<file path="src/rtl/datapath_ctrl_pkg.sv">
// Shared types for the datapath sequencer: instruction layout, class codes, FSM states.
// Field order in instr_t mirrors the 36-bit instruction word, MSB first.
package datapath_ctrl_pkg;

  localparam int INSTR_W = 36;
  localparam int SEL_W   = 6;
  localparam int ALUC_W  = 4;
  localparam int SHIFT_W = 2;
  localparam int IMM_W   = 10;
  localparam int KMX_W   = 16;
  localparam int CNT_W   = 4;

  typedef enum logic [1:0] {
    CLS_ALU_RR  = 2'b00,
    CLS_ALU_IMM = 2'b01,
    CLS_LOAD    = 2'b10,
    CLS_STORE   = 2'b11
  } instr_class_e;

  typedef enum logic [1:0] {
    ST_IDLE,
    ST_EXEC,
    ST_MEM_RD,
    ST_MEM_WB
  } seq_state_e;

  typedef struct packed {
    instr_class_e       cls;
    logic [ALUC_W-1:0]  aluc;
    logic [SHIFT_W-1:0] shift;
    logic [SEL_W-1:0]   a_sel;
    logic [SEL_W-1:0]   b_sel;
    logic [SEL_W-1:0]   c_sel;
    logic [IMM_W-1:0]   imm;
  } instr_t;

  function automatic logic [KMX_W-1:0] sext_imm(input logic [IMM_W-1:0] imm);
    return {{(KMX_W-IMM_W){imm[IMM_W-1]}}, imm};
  endfunction

endpackage

</file>
<file path="src/rtl/ctrl_instr_decode.sv">
// Combinational split of an instruction word into fields plus the sign-extended immediate.
// Zero latency; no handshake.
module ctrl_instr_decode
  import datapath_ctrl_pkg::*;
(
  input  logic [INSTR_W-1:0] i_instr,
  output instr_t             o_fields,
  output logic [KMX_W-1:0]   o_kmx
);

  assign o_fields = instr_t'(i_instr);
  assign o_kmx    = sext_imm(o_fields.imm);

endmodule

</file>
<file path="src/rtl/datapath_sequencer.sv">
// Instruction sequencer driving the ALU/register-bank/shifter datapath; DATAPATH_SEQ_RETIRE_CNT_EN adds o_retire_cnt.
// Latency: ALU/STORE retire 1 cycle after accept, LOAD after MEM_LAT; one instruction in flight, ready only in IDLE.
module datapath_sequencer
  import datapath_ctrl_pkg::*;
#(
  parameter int unsigned MEM_LAT = 1
) (
  input  logic               i_clk,
  input  logic               i_rst_n,
  input  logic [INSTR_W-1:0] i_instr,
  input  logic               i_instr_valid,
  output logic               o_instr_ready,
  input  logic               i_cy_out_dp,
  output logic [SEL_W-1:0]   o_sel_a_rb,
  output logic [SEL_W-1:0]   o_sel_b_rb,
  output logic [SEL_W-1:0]   o_c_sel_rb,
  output logic               o_rb_we,
  output logic [ALUC_W-1:0]  o_aluc_in,
  output logic [SHIFT_W-1:0] o_shifter_sel,
  output logic               o_y_x_kmx_sel,
  output logic [KMX_W-1:0]   o_kmx_out,
  output logic [IMM_W-1:0]   o_mem_addr,
  output logic               o_mr,
  output logic               o_mw,
  output logic               o_cy_in_dp,
`ifdef DATAPATH_SEQ_RETIRE_CNT_EN
  output logic [15:0]        o_retire_cnt,
`endif
  output logic               o_done
);

  seq_state_e           r_state;
  logic [INSTR_W-1:0]   r_instr;
  logic [CNT_W-1:0]     r_cnt;
  logic                 r_ready, r_carry;
  logic [SEL_W-1:0]     r_sel_a, r_sel_b, r_sel_c;
  logic                 r_rb_we, r_y_sel, r_mr, r_mw, r_done;
  logic [ALUC_W-1:0]    r_aluc;
  logic [SHIFT_W-1:0]   r_shift;
  logic [KMX_W-1:0]     r_kmx;
  logic [IMM_W-1:0]     r_mem_addr;

  logic [INSTR_W-1:0]   w_dec_src;
  instr_t               w_f;
  logic [KMX_W-1:0]     w_kmx;
  logic                 w_is_alu;

  // In IDLE the incoming word is decoded so controls are registered on the accept edge.
  assign w_dec_src = (r_state == ST_IDLE) ? i_instr : r_instr;
  assign w_is_alu  = (w_f.cls == CLS_ALU_RR) || (w_f.cls == CLS_ALU_IMM);

  ctrl_instr_decode u_decode (
    .i_instr  (w_dec_src),
    .o_fields (w_f),
    .o_kmx    (w_kmx)
  );

  always_ff @(posedge i_clk or negedge i_rst_n) begin
    if (!i_rst_n) begin
      r_state    <= ST_IDLE;
      r_instr    <= '0;
      r_cnt      <= '0;
      r_ready    <= 1'b0;
      r_carry    <= 1'b0;
      r_sel_a    <= '0;
      r_sel_b    <= '0;
      r_sel_c    <= '0;
      r_rb_we    <= 1'b0;
      r_y_sel    <= 1'b0;
      r_mr       <= 1'b0;
      r_mw       <= 1'b0;
      r_done     <= 1'b0;
      r_aluc     <= '0;
      r_shift    <= '0;
      r_kmx      <= '0;
      r_mem_addr <= '0;
    end else begin
      r_sel_a    <= '0;
      r_sel_b    <= '0;
      r_sel_c    <= '0;
      r_rb_we    <= 1'b0;
      r_y_sel    <= 1'b0;
      r_mr       <= 1'b0;
      r_mw       <= 1'b0;
      r_done     <= 1'b0;
      r_aluc     <= '0;
      r_shift    <= '0;
      r_kmx      <= '0;
      r_mem_addr <= '0;
      case (r_state)
        ST_IDLE: begin
          r_ready <= 1'b1;
          if (i_instr_valid && r_ready) begin
            r_instr <= i_instr;
            r_state <= ST_EXEC;
            r_ready <= 1'b0;
            case (w_f.cls)
              CLS_ALU_RR, CLS_ALU_IMM: begin
                r_sel_a <= w_f.a_sel;
                r_sel_b <= w_f.b_sel;
                r_sel_c <= w_f.c_sel;
                r_aluc  <= w_f.aluc;
                r_shift <= w_f.shift;
                r_rb_we <= 1'b1;
                r_done  <= 1'b1;
                if (w_f.cls == CLS_ALU_IMM) begin
                  r_y_sel <= 1'b1;
                  r_kmx   <= w_kmx;
                end
              end
              CLS_LOAD: begin
                r_mr       <= 1'b1;
                r_mem_addr <= w_f.imm;
                r_cnt      <= CNT_W'(MEM_LAT - 1);
                // Single-cycle memory: the EXEC cycle is also the writeback cycle.
                if (MEM_LAT == 1) begin
                  r_rb_we <= 1'b1;
                  r_sel_c <= w_f.c_sel;
                  r_done  <= 1'b1;
                end
              end
              default: begin
                r_sel_a    <= w_f.a_sel;
                r_mem_addr <= w_f.imm;
                r_mw       <= 1'b1;
                r_done     <= 1'b1;
              end
            endcase
          end
        end
        ST_EXEC, ST_MEM_RD: begin
          if (r_state == ST_EXEC && w_f.cls != CLS_LOAD) begin
            if (w_is_alu) r_carry <= i_cy_out_dp;
            r_state <= ST_IDLE;
            r_ready <= 1'b1;
          end else if (r_cnt == '0) begin
            r_state <= ST_IDLE;
            r_ready <= 1'b1;
          end else begin
            r_mr       <= 1'b1;
            r_mem_addr <= w_f.imm;
            r_cnt      <= r_cnt - 1'b1;
            if (r_cnt == CNT_W'(1)) begin
              r_state <= ST_MEM_WB;
              r_rb_we <= 1'b1;
              r_sel_c <= w_f.c_sel;
              r_done  <= 1'b1;
            end else begin
              r_state <= ST_MEM_RD;
            end
          end
        end
        default: begin
          r_state <= ST_IDLE;
          r_ready <= 1'b1;
        end
      endcase
    end
  end

`ifdef DATAPATH_SEQ_RETIRE_CNT_EN
  logic [15:0] r_retire_cnt;

  always_ff @(posedge i_clk or negedge i_rst_n) begin
    if (!i_rst_n) r_retire_cnt <= '0;
    else if (r_done) r_retire_cnt <= r_retire_cnt + 16'd1;
  end

  assign o_retire_cnt = r_retire_cnt;
`endif

  assign o_instr_ready = r_ready;
  assign o_sel_a_rb    = r_sel_a;
  assign o_sel_b_rb    = r_sel_b;
  assign o_c_sel_rb    = r_sel_c;
  assign o_rb_we       = r_rb_we;
  assign o_aluc_in     = r_aluc;
  assign o_shifter_sel = r_shift;
  assign o_y_x_kmx_sel = r_y_sel;
  assign o_kmx_out     = r_kmx;
  assign o_mem_addr    = r_mem_addr;
  assign o_mr          = r_mr;
  assign o_mw          = r_mw;
  assign o_cy_in_dp    = r_carry;
  assign o_done        = r_done;

endmodule

</file>
<file path="config.mk">
export PLATFORM = ihp-sg13g2
export DESIGN_NAME = datapath_sequencer
export DESIGN_NICKNAME = d
export VERILOG_FILES = /design/src/rtl/datapath_ctrl_pkg.sv /design/src/rtl/ctrl_instr_decode.sv /design/src/rtl/datapath_sequencer.sv
export SDC_FILE = /design/constraint.sdc
export NUM_CORES = 1
export LEC_CHECK = 0
export BUFFER_PORTS_ARGS = -buffer_cell sg13g2_buf_2
export CORE_ASPECT_RATIO = 1.75
export CORE_MARGIN = 24
export CORE_UTILIZATION = 45
export DETAILED_ROUTE_END_ITERATION = 16
export GPL_ROUTABILITY_DRIVEN = 0
export PLACE_DENSITY = 0.78
export SKIP_CTS_REPAIR_TIMING = 1
export SLEW_MARGIN = 20
export SYNTH_ARGS = -nofsm -noshare
export SYNTH_HDL_FRONTEND = slang
export SYNTH_SLANG_ARGS = --single-unit
</file>
<file path="constraint.sdc">
create_clock -name i_clk -period 1.2 [get_ports i_clk]
set_input_delay 0.06 -clock i_clk [delete_from_list [all_inputs] [get_ports i_clk]]
set_output_delay 0.06 -clock i_clk [all_outputs]
set_load 0.02 [all_outputs]
</file>
After elaboration in Yosys (flattened, before gate mapping)

Cells that the tools add are included.

Output and inout port bits: 57
Word-level logic and storage cells: 104
Input bits: 40
Flip-flop bits (word level): 99

Multiplexer cells: 62
Equality and inequality tests: 11
Reduce and logical (&&, ||, !) cells: 13
$add $sub $neg: 1

Operator list:

| cell                                                                    | number |
|---|---|
| 6-bit two-way mux                                                       | 11 |
| 16-bit two-way mux                                                      | 4 |
| 10-bit two-way mux                                                      | 4 |
| 36-bit two-way mux                                                      | 1 |
| 4-bit two-way mux                                                       | 7 |
| 1-bit two-way mux                                                       | 21 |
| 10-bit case mux with 2 select lines                                     | 1 |
| 2-bit two-way mux                                                       | 6 |
| 6-bit case mux with 2 select lines                                      | 1 |
| 1-bit case mux with 2 select lines                                      | 4 |
| 4-bit case mux with 2 select lines                                      | 1 |
| 2-bit inequality test, second input constant                            | 3 |
| 5-bit AND reduction                                                     | 1 |
| 2-bit by 1-bit == test with 1-bit output, second input constant         | 2 |
| 2-bit == test, second input constant                                    | 2 |
| 4-bit by 1-bit == test with 1-bit output, second input constant         | 1 |
| 2-bit zero test                                                         | 2 |
| 4-bit zero test                                                         | 1 |
| 2-bit by 1-bit inequality test with 1-bit output, second input constant | 2 |
| 2-bit case mux with 2 select lines                                      | 1 |
| 2-bit OR reduction                                                      | 2 |
| 4-bit by 1-bit subtractor with 4-bit output, second input constant      | 1 |
| 3-bit inequality test, second input constant                            | 1 |
| 3-bit AND reduction                                                     | 1 |
| 5 further kinds                                                         | 6 |

Depth between registers and ports, before layout

Gate-level depths: netlist (run 1).

Word-level depth: 7
Depth in mapped cells: 7
Gate-level depth less buffers: 4

By module

From an unflattened synthesis (run 1), not the netlist that was laid out.

Cells, all modules: 333
Area, all modules: 7587.8 sq um

Modules (own cells, without submodules):

| module             | area an instance (sq um) | times used | seq. area each (sq um) | cells each |
|---|---|---|---|---|
| datapath_sequencer | 7210.4                   | 1          | 4849.9                 | 281 |
| ctrl_instr_decode  | 377.4                    | 1          | 0.0                    | 52 |

Worst setup path after synthesis (run 1)

OpenSTA, ideal clock, no wires.

Path kind: reg-to-reg
Start point: register r_state[0]
End point: register r_instr[34]
Path buffers: 3
Required time: 1078 ps
Setup time: 122 ps
Path slack: 268 ps
Data arrival time: 811 ps
Stages on the path, launching flop included: 7
Clock period less this slack: 932 ps
Cell sequence: dfrbpq_1 or2_1 buf_4 nor2_2 buf_8 buf_4 mux2_1

Word-level cells in the longest chain between the ends: 2

RTL lines:

| item                          | RTL line                  | RTL |
|---|---|---|
| start: declaration            | datapath_sequencer.sv:32  | `seq_state_e r_state;` |
| start signal: assignment      | datapath_sequencer.sv:60  | `r_state <= ST_IDLE;` |
| start signal: assignment      | datapath_sequencer.sv:95  | `r_state <= ST_EXEC;` |
| start signal: assignment      | datapath_sequencer.sv:134 | `r_state <= ST_IDLE;` |
| 2-bit zero test               | datapath_sequencer.sv:90  | `case (r_state)` |
| 2-bit AND reduction (no line) | --                        |  |
| end signal: assignment        | datapath_sequencer.sv:94  | `r_instr <= i_instr;` |
| end: declaration              | datapath_sequencer.sv:33  | `logic [INSTR_W-1:0] r_instr;` |

No other way between the ends.
A chain may end at the register's enable or synchronous reset.

Final worst setup path (run 1)

Start point: register r_state[0]
End point: register r_kmx[5], in the netlist o_kmx_out[5]

Word-level cells in the longest chain between the ends: 7
Elaborated cells on any way between the ends: 9
Classes of those cells: 1 x eq/ne; 5 x mux; 3 x reduce/logical

RTL lines:

| item                                                                               | RTL line                                            | RTL |
|---|---|---|
| 2-bit zero test *                                                                  | datapath_sequencer.sv:49, datapath_sequencer.sv:90  |  |
| 36-bit two-way mux                                                                 | datapath_sequencer.sv:49                            | `assign w_dec_src = (r_state == ST_IDLE) ? i_instr : r_instr;` |
| 2-bit by 1-bit == test with 1-bit output / 2-bit zero test (equally long branches) | datapath_sequencer.sv:97, datapath_sequencer.sv:106 |  |
| 16-bit two-way mux / 2-bit OR reduction (equally long branches)                    | datapath_sequencer.sv:106, datapath_sequencer.sv:97 |  |
| 16-bit two-way mux                                                                 | datapath_sequencer.sv:97                            | `case (w_f.cls)` |
| 16-bit two-way mux                                                                 | datapath_sequencer.sv:93                            | `if (i_instr_valid && r_ready) begin` |
| 16-bit two-way mux *                                                               | datapath_sequencer.sv:90                            |  |
| end signal: assignment                                                             | datapath_sequencer.sv:108                           | `r_kmx <= w_kmx;` |
| end: declaration                                                                   | datapath_sequencer.sv:40                            | `logic [KMX_W-1:0] r_kmx;` |

Mark *: on every way between the ends. The rest lies on a longest branch, timed or not.

==> metrics, run 1 <==
final setup TNS=0 ns; 1st-iter DRT viols=204; WL Metal2=7260 um; ant diodes=0; CTS clock-pin slew for the worst setup and hold paths=0.03 ns; Sw Ratio=19.5%; initial core utilization=46.4%; Setup crit end kind=flop; violated checks=max-fanout violations; clock power share=33.4%; Metal3 wire len=4110 um; FF-to-FF setup slack=0.07 ns; total grt overflow=0; dominant cells by area after synthesis=dfrbpq_1, mux2_1, and2_1, nand2_1, a21oi_1; H-tree levels=4; Final Power=8.41 mW; cell row count=37; RSZ-0062 raised after global routing=false; # DRC=0; fin. max-slew vios=0; CTS Buf Count=17; Seq pwr share=51.2%; Setup Viol. Count Final=0; slew margin rel.=90.9%; NetSw=1.64 mW; layout net count=438; status=complete, but fails checks; Metal4 WL=318 um; Leak Pwr=315 nW; yosys warns=1; cell taking the most area after synthesis=dfrbpq_1; Internal=6.77 mW; max-fanout violation count=1; Detailed Route WL=11,700 um; Synth cell types=24; Mapped Cells=233; clk root buf=buf_8; share of cells above drive strength 1=30.7%; Final Non-Filler Cells=401; Logic pwr share=15.4%; Die Area=0.0250 sq mm; Die Width=130 um; sequential-to-total area share from yosys stat=69.0%; Syn Area/Cell=22.9 sq um; Final period util=93.8%; Routed Antenna Nets=0; Crit Path Max Fanout=8; Mapped Nets=273; Final Hold Fails=0; Tightest Pin Transition=0.229 ns; fin crit period=1.13 ns; maximum operating frequency=889 MHz; Worst Path Required=1.38 ns; post-detail-place hpwl=8600 um; Worst EP arrival=1.30 ns; HP Class=primary input to flop; CTS tree=done; PortBufs=96; TritonRoute pass-1 iters=4; synthesized area=0.00533 sq mm; vias in the first global route=2,120; All-Layer GR Usage=6.04%; Worst VDD drop=0.0113 V; most frequent cells in the layout=buf_2, dfrbpq_1, dlygate4sd3_1; Taps Inserted=0; initial antenna violation count=0; Placed Instances=341; average wire per standard cell=29.1 um; Worst Clk Skew=0.0150 ns; PnR worst setup slack=0.0749 ns; type of origin of the critical path=flop; Worst-Skew Late Latency=0.30 ns; chip height=192 um; pre-CTS WS=0.0549 ns; Hold Slack=0.138 ns; Core ar.=0.0115 sq mm; min-delay src=i_instr_valid; synthesis-stage register bit count=75; synth-to-layout area growth=43.3%; Setup Crit Path Kind=flop to flop; Util after Layout=66.5%; top cell type's share of synthesized area=69.0%; fin area=0.00763 sq mm; vias per cell=5.49; Crit Reg-Reg Startpoint=r_state[0]$_DFFE_PN0P_; max_cap viols=0; dpl cell area=0.00623 sq mm; maximum clock path buffer count=2; Power Density=1100 mW/mm^2; via count=2,201; largest net degree at the start of global routing=17; first-pass GRT wire length=15,900 um; # IOs=97; most common cell after layout, fill and taps aside=buf_2; clock sinks=75; worst setup path start=r_state[0]$_DFFE_PN0P_
## final cells by class
class / count / area [sq um]
Timing Repair Buffer: 163 / 1740
Sequential cell: 75 / 3670
Clock inverter: 5 / 27.2
Fill cell: 505 / 3850
Multi-Input combinational cell: 137 / 1420
Inverter: 4 / 21.8
Clock buffer: 17 / 749
## power by group through the flow
stage	Sequential, mW	Combinational [mW]	Clock [mW]
detailed placement	4.32	1.21	0
global route	4.34	1.42	2.95
floorplan	4.40	0.710	0
CTS	4.30	1.21	2.83
finish	4.31	1.29	2.81
global placement	4.32	1.17	0
## cells by family after synthesis
group	share of synthesized area, %
flip-flops	69.0
multiplexers	6.47
buffers and inverters	4.43
AO/OA/AOI/OAI	5.55
XOR/XNOR	0.273
AND/OR/NAND/NOR	14.3
## path summary, 6_finish.rpt
check / endpoint / cells past startpoint
worst min register to register: r_cnt[3]$_DFFE_PN0P_ / 1
min in group asynchronous: o_mem_addr[9]$_DFF_PN0_ / 2
worst max register to register: o_kmx_out[5]$_DFF_PN0_ / 5
worst min-delay path: o_sel_a_rb[4]$_DFF_PN0_ / 4
worst max-delay path: o_kmx_out[5]$_DFF_PN0_ / 5
max in group asynchronous: o_sel_a_rb[1]$_DFF_PN0_ / 4
## critical path, cell delays in order, from the launching register on
cell and delay, ns:
dfrbpq_1 0.22, or2_1 0.19, nor3_2 0.12, and2_1 0.16, buf_1 0.19, and2_1 0.14
## cells in the mapped netlist
| cell | count |
|---|---|
| and2_1 | 32 |
| nand3_1 | 1 |
| inv_1 | 4 |
| buf_4 | 3 |
| nor3_2 | 2 |
| or2_1 | 2 |
| and3_1 | 3 |
| a21oi_1 | 18 |
| nand4_1 | 1 |
| mux2_1 | 19 |
| nand2b_1 | 2 |
| dfrbpq_1 | 75 |
| a22oi_1 | 3 |
| nand2_1 | 34 |
| nor2b_1 | 5 |
| a21o_1 | 5 |
| o21ai_1 | 4 |
| nor2_2 | 2 |
| buf_2 | 2 |
| nor4_1 | 1 |
| buf_8 | 4 |
| nor3_1 | 2 |
| xor2_1 | 1 |
| buf_1 | 8 |
## layer usage
| metal | global-route usage [%] | part of all wire (%) |
|---|---|---|
| Metal2 | 17.4 | 62 |
| Metal3 | 8.01 | 35 |
| Metal4 | 0 | 2.7 |
| Metal5 | 0 | 0 |
## sequential cells by signal, summed over array words and instances, names as in the netlist
signal	count
o_rb_we	1
o_kmx_out	10
r_instr	18
o_mw	1
o_sel_b_rb	6
o_instr_ready	1
o_mem_addr	10
o_y_x_kmx_sel	1
o_sel_a_rb	6
o_mr	1
o_aluc_in	4
o_c_sel_rb	6
o_cy_in_dp	1
r_cnt	4
o_done	1
r_state	2
o_shifter_sel	2
Note: power is estimated with default switching activity, not from simulation.
==> run 2, diff against run 1 <==
- CELL_PAD_IN_SITES_DETAIL_PLACEMENT: not set -> 0
- CELL_PAD_IN_SITES_GLOBAL_PLACEMENT: not set -> 2
- CORE_UTILIZATION: 45 -> 34
- PLACE_DENSITY: 0.78 -> 0.84
- TNS_END_PERCENT: not set -> 100
==> run 2 against run 1 <==
Effect of this change: the run still ends with max-fanout violations unresolved; sequential power is essentially flat; die area is 22% higher; clock power is essentially flat; count of clock-buffer cells in the layout did not move; highest routed layer unchanged; flip-flop and latch count is the same; worst setup slack gained 0.032 ns; clock skew fell by 0.012 ns.
==> metrics, run 2 (synthesis gave the netlist of run 1 again) <==
status=complete, but fails checks (unchanged); violated checks=max-fanout violations (unchanged); fin crit period=1.09 ns (was 1.13 ns); fin. max-slew vios=0 (unchanged); most common cell after layout, fill and taps aside=buf_2 (unchanged); synth-to-layout area growth=42.7% (was 43.3%); via count=2,144 (was 2,201); first-pass GRT wire length=15,500 um (was 15,900 um); crit path cell chain=or2_1 -> nor2_2 -> buf_1 -> mux2_1 (was or2_1 -> nor3_2 -> and2_1 -> buf_1 -> and2_1); PortBufs=96 (unchanged); Slowest-stage cell, CP=buf_1 (was dfrbpq_1); Worst Path Required=1.37 ns (was 1.38 ns); vias in the first global route=2,085 (was 2,120); FF-to-FF End=r_instr[5]$_DFFE_PN0P_ (was o_kmx_out[5]$_DFF_PN0_); total grt overflow=0 (unchanged); Worst VDD drop=0.00585 V (was 0.0113 V); ant diodes=0 (unchanged); type of origin of the critical path=flop (unchanged); Taps Inserted=0 (unchanged); Core ar.=0.0154 sq mm (was 0.0115 sq mm); vias per cell=5.33 (was 5.49); Leak Pwr=550 nW (was 315 nW); final setup TNS=0 ns (unchanged); Worst Clk Skew=0.00294 ns (was 0.0150 ns); number of flip-flops under the largest register name=18 (unchanged); FF-to-FF setup slack=0.11 ns (was 0.07 ns); max-fanout violation count=1 (unchanged); Critical Path End=r_instr[5]$_DFFE_PN0P_ (was o_kmx_out[5]$_DFF_PN0_); Worst EP arrival=1.26 ns (was 1.30 ns); layout net count=439 (was 438); Final period util=91.1% (was 93.8%); maximum operating frequency=915 MHz (was 889 MHz); 1st-iter DRT viols=82 (was 204); maximum clock path buffer count=2 (unchanged); Die Width=143 um (was 130 um); H-tree levels=4 (unchanged); fin area=0.00760 sq mm (was 0.00763 sq mm); clk root buf=buf_8 (unchanged); Setup crit end kind=flop (unchanged); Final Hold Fails=0 (unchanged); share of cells above drive strength 1=30.1% (was 30.7%); Setup Crit Path Kind=flop to flop (unchanged); max_cap viols=0 (unchanged); Placed Instances=343 (was 341); Tightest Pin Transition=0.340 ns (was 0.229 ns); post-detail-place hpwl=8600 um (about the same); Power Density=1100 mW/mm^2 (about the same); TritonRoute pass-1 iters=4 (unchanged); clock sinks=75 (unchanged); Final Power=8.34 mW (was 8.41 mW); # DRC=0 (unchanged); Worst-Skew Late Latency=0.29 ns (was 0.30 ns); CTS Buf Count=17 (unchanged); dpl cell area=0.00622 sq mm (was 0.00623 sq mm); Final Non-Filler Cells=402 (was 401); average wire per standard cell=28.1 um (was 29.1 um); CTS tree=done (unchanged); initial antenna violation count=0 (unchanged); initial core utilization=34.6% (was 46.4%); Detailed Route WL=11,300 um (was 11,700 um); largest net degree at the start of global routing=17 (unchanged); Reg2Reg Depth=4 (was 5); HP Class=primary input to async pin (was primary input to flop); All-Layer GR Usage=4.93% (was 6.04%); Crit path largest cell delay=0.23 ns (was 0.22 ns); cell row count=43 (was 37); chip height=214 um (was 192 um); # IOs=97 (unchanged); Die Area=0.0305 sq mm (was 0.0250 sq mm); Reg with most FFs=r_instr (unchanged); Setup Viol. Count Final=0 (unchanged); Crit Reg-Reg Startpoint=r_state[0]$_DFFE_PN0P_ (unchanged); RSZ-0062 raised after global routing=false (unchanged); slew margin rel.=86.4% (was 90.9%); Crit Path Max Fanout=7 (was 8); Routed Antenna Nets=0 (unchanged); CTS clock-pin slew for the worst setup and hold paths=0.03 ns (about the same); most frequent cells in the layout=buf_2, dfrbpq_1, dlygate4sd3_1 (unchanged); worst setup path start=r_state[0]$_DFFE_PN0P_ (unchanged)
run 2: stage by stage:
step                hold WS, ns  worst slack, ns  util (%)
global placement          0.210           0.0986      40.5
CTS                      -0.101           0.0660      45.5
global route            0.00416           0.0178      49.5
finish                   0.0115            0.107      49.5
floorplan                 0.147            0.268         -
detailed placement        0.211           0.0961      40.5
run 2: worst min-delay path by stage:
stage	cells past startpoint	slack, ns	end
detailed placement	2	0.21	o_aluc_in[3]$_DFF_PN0_
finish	1	0.01	r_instr[5]$_DFFE_PN0P_
global placement	2	0.21	o_shifter_sel[1]$_DFF_PN0_
floorplan	1	0.15	o_aluc_in[0]$_DFF_PN0_
CTS	2	-0.10	o_sel_a_rb[4]$_DFF_PN0_
global route	1	0.004	r_instr[4]$_DFFE_PN0P_
run 2: worst max-delay path, delay by kind of cell, from the launching register on:
kind | cells | cell delay [ns]
buf+inv | 1 | 0.23
simple gates | 2 | 0.33
mux | 1 | 0.21
flops | 1 | 0.21
run 2: final cells by class:
cell class                      count  area (sq um)
Fill cell                         861          7770
Sequential cell                    75          3670
Timing Repair Buffer              164          1710
Multi-Input combinational cell    137          1420
Clock buffer                       17           749
Clock inverter                      5          27.2
Inverter                            4          21.8
run 2: power by group:
group / internal, mW / total, mW / switching, mW
Combinational: 0.610 / 1.26 / 0.650
Sequential: 4.13 / 4.30 / 0.165
Clock: 2.00 / 2.78 / 0.779
Total: 6.74 / 8.34 / 1.59
run 2: layer usage:
metal,wire length (um),vias to the layer above,global-route usage [%]
Metal5,0,-,0
Metal4,259,0,0
Metal3,4740,45,7.74
Metal2,6310,933,12.5
Metal1,-,1166,-
==> run 3, diff against run 2 <==
- ABC_AREA: not set -> 1
==> run 3 against run 2 <==
Effect of this change: design area grew 18%; count of clock-buffer cells in the layout is the same; hold slack gained 0.11 ns; non-clock buffer count grew 17; flip-flop and latch count grew 12; wire length grew 17%; global-route usage grew 0.10 points; combinational power grew 82%; the run still ends with max-fanout violations unresolved; synthesized cell count grew 58%; critical path type unchanged; total power grew 27%; sequential power grew 27%.
==> metrics, run 3 <==
status=complete, but fails checks (unchanged); violated checks=max-fanout violations (unchanged); average wire per standard cell=23.8 um (was 28.1 um); Worst VDD drop=0.0180 V (was 0.00585 V); maximum clock path buffer count=2 (unchanged); Setup Viol. Count Final=0 (unchanged); Slowest-stage cell, CP=dfrbpq_1 (was buf_1); Crit path largest cell delay=0.21 ns (was 0.23 ns); Setup Crit Path Kind=flop to flop (unchanged); number of flip-flops under the largest register name=30 (was 18); Detailed Route WL=13,200 um (was 11,300 um); synth-to-layout area growth=38.1% (was 42.7%); PortBufs=96 (unchanged); Taps Inserted=0 (unchanged); RSZ-0062 raised after global routing=false (unchanged); ant diodes=0 (unchanged); max_cap viols=0 (unchanged); Final Hold Fails=0 (unchanged); PnR worst setup slack=0.106 ns (was 0.107 ns); maximum operating frequency=914 MHz (was 915 MHz); Worst EP arrival=1.26 ns (about the same); ys flop type=dfrbpq_1 (unchanged); Tightest Pin Transition=0.221 ns (was 0.340 ns); pre-CTS WS=0.0629 ns (was 0.0961 ns); Routed Antenna Nets=0 (unchanged); Critical Path End=o_mem_addr[7]$_DFF_PN0_ (was r_instr[5]$_DFFE_PN0P_); post-detail-place hpwl=10,400 um (was 8600 um); Crit Path Max Fanout=8 (was 7); Reg2Reg Depth=7 (was 4); most frequent CP cell=nor2_2; count leader, synth=dfrbpq_1 (unchanged); dominant cells by area after synthesis=dfrbpq_1, a21oi_1, nor2_1, nand2_1, o21ai_1 (was dfrbpq_1, mux2_1, and2_1, nand2_1, a21oi_1); 1st-iter DRT viols=77 (was 82); TritonRoute pass-1 iters=4 (unchanged); Die Width=153 um (was 143 um); # IOs=97 (unchanged); # DRC=0 (unchanged); All-Layer GR Usage=5.03% (was 4.93%); Filler Cell Count=1,102 (was 861); worst setup path start=r_state[1]$_DFFE_PN0P_ (was r_state[0]$_DFFE_PN0P_); yosys warns=1 (unchanged); Worst-Skew Late Latency=0.30 ns (was 0.29 ns); CTS Buf Count=17 (unchanged); Mapped Cells=369 (was 233); crit path cell chain=nor2_2 -> inv_2 -> nor2_2 -> buf_1 -> nand2_1 -> buf_4 -> a21oi_1 (was or2_1 -> nor2_2 -> buf_1 -> mux2_1); Worst Clk Skew=0.00722 ns (was 0.00294 ns); Setup crit end kind=flop (unchanged); Final period util=91.2% (was 91.1%); Reg with most FFs=r_instr (unchanged); clock sinks=87 (was 75); most frequent cells in the layout=buf_2, dfrbpq_1, nor2_1 (was buf_2, dfrbpq_1, dlygate4sd3_1); synthesis-stage register bit count=87 (was 75); Synth cell types=18 (was 24); max-fanout violation count=1 (unchanged); fin area=0.00898 sq mm (was 0.00760 sq mm); Die Area=0.0352 sq mm (was 0.0305 sq mm); HP Class=primary input to async pin (unchanged); H-tree levels=4 (unchanged); Top Family by Delay on Critical Path=buffers and inverters (was simple AND/OR/NAND/NOR gates); FF-to-FF setup slack=0.11 ns (about the same); synthesized area=0.00650 sq mm (was 0.00533 sq mm); CTS clock-pin slew for the worst setup and hold paths=0.03 ns (about the same); dpl cell area=0.00754 sq mm (was 0.00622 sq mm); Syn Area/Cell=17.6 sq um (was 22.9 sq um); first-pass GRT wire length=19,400 um (was 15,500 um); initial antenna violation count=0 (unchanged); chip height=231 um (was 214 um); vias in the first global route=2,825 (was 2,085); fin. max-slew vios=0 (unchanged); via count=2,864 (was 2,144); cell taking the most area after synthesis=dfrbpq_1 (unchanged); layout net count=587 (was 439); Core ar.=0.0185 sq mm (was 0.0154 sq mm); share of cells above drive strength 1=24.7% (was 30.1%); Mapped Nets=409 (was 273); type of origin of the critical path=flop (unchanged); initial core utilization=35.1% (was 34.6%); clk root buf=buf_8 (unchanged); Post-synth top cells=dfrbpq_1, nor2_1, nand2_1 (was dfrbpq_1, nand2_1, and2_1); Crit Reg-Reg Startpoint=r_state[1]$_DFFE_PN0P_ (was r_state[0]$_DFFE_PN0P_); vias per cell=5.17 (was 5.33); Leak Pwr=656 nW (was 550 nW); top cell type's share of synthesized area=65.5% (was 69.0%); CTS tree=done (unchanged); total grt overflow=0 (unchanged); Crit path depth=7 (was 4); WP buf/inv=3 (was 1); slew margin rel.=91.2% (was 86.4%); cell row count=47 (was 43); Power Density=1180 mW/mm^2 (was 1100 mW/mm^2); FF-to-FF End=o_mem_addr[7]$_DFF_PN0_ (was r_instr[5]$_DFFE_PN0P_); largest net degree at the start of global routing=17 (unchanged); sequential-to-total area share from yosys stat=65.5% (was 69.0%); most common cell after layout, fill and taps aside=buf_2 (unchanged); Worst Path Required=1.37 ns (about the same); fin crit period=1.09 ns (about the same); final setup TNS=0 ns (unchanged)
==> run 3: cell count changes after synthesis, moves of 18 or more <==
cell     before  now
nor2_1        0   58
inv_1         4   38
and2_1       32    0
a21oi_1      18   48
o21ai_1       4   31
nand2_1      34   54
mux2_1       19    1
==> run 3: area by class of cell <==
class	count	area, sq um	area share [%]
clock inverters	9	49.0	0.546
multi-input cells	219	1840	20.5
clock buffers	17	749	8.35
flip-flops and latches	87	4260	47.5
repair buffers	181	1850	20.6
inverters	41	229	2.55
==> run 3: through the flow <==
| step | power, mW | instances | hold WS (ns) | util [%] |
|---|---|---|---|---|
| global placement | 7.63 | 487 | 0.223 | 40.7 |
| detailed placement | 7.68 | 487 | 0.224 | 40.7 |
| global route | 11.1 | 554 | 0.129 | 48.5 |
| finish | 10.6 | 554 | 0.122 | 48.5 |
| CTS | 10.6 | 513 | -0.109 | 45.1 |
| floorplan | 6.83 | 369 | 0.156 | - |
==> run 3: routing by layer <==
metal   track usage [%]  vias up  routed length, um
Metal4                0        0                 55
Metal2             13.1     1245               7560
Metal5                0        -                  0
Metal1                -     1611                  -
Metal3             7.66        8               5590
==> run 3: how the worst min path moves through the flow <==
stage                     start  cells past startpoint  slack, ns                       to
floorplan               i_rst_n                      0       0.16   o_aluc_in[0]$_DFF_PN0_
global placement    i_instr[26]                      2       0.22  o_sel_a_rb[4]$_DFF_PN0_
global route            i_rst_n                      2       0.13  r_instr[34]$_DFFE_PN0P_
CTS                 i_instr[26]                      2      -0.11  o_sel_a_rb[4]$_DFF_PN0_
finish                  i_rst_n                      2       0.12  r_instr[34]$_DFFE_PN0P_
detailed placement  i_instr[26]                      2       0.22  o_sel_a_rb[4]$_DFF_PN0_
==> run 3: power by group <==
| group | total (mW) | switching, mW | internal (mW) |
|---|---|---|---|
| logic | 2.29 | 1.42 | 0.869 |
| registers | 5.44 | 0.257 | 5.18 |
| clock network | 2.89 | 0.876 | 2.02 |
==> run 3: worst register-to-register path, stage delays in order (launching register included) <==
cell and delay, ns:
dfrbpq_1 0.21, nor2_2 0.11, inv_2 0.09, nor2_2 0.07
buf_1 0.13, nand2_1 0.15, buf_4 0.14, a21oi_1 0.07
==> run 3: kinds of logic (layout without fill, tap and decap cells) <==
logic type             after synthesis  in the layout  share of synthesized area, %
AOI/OAI and AO/OA                   79             79                          11.0
DFF                                 87             87                          65.5
buffers and inverters               63            248                          6.25
muxes                                1              1                         0.279
and+or+nand+nor                    139            139                          16.9
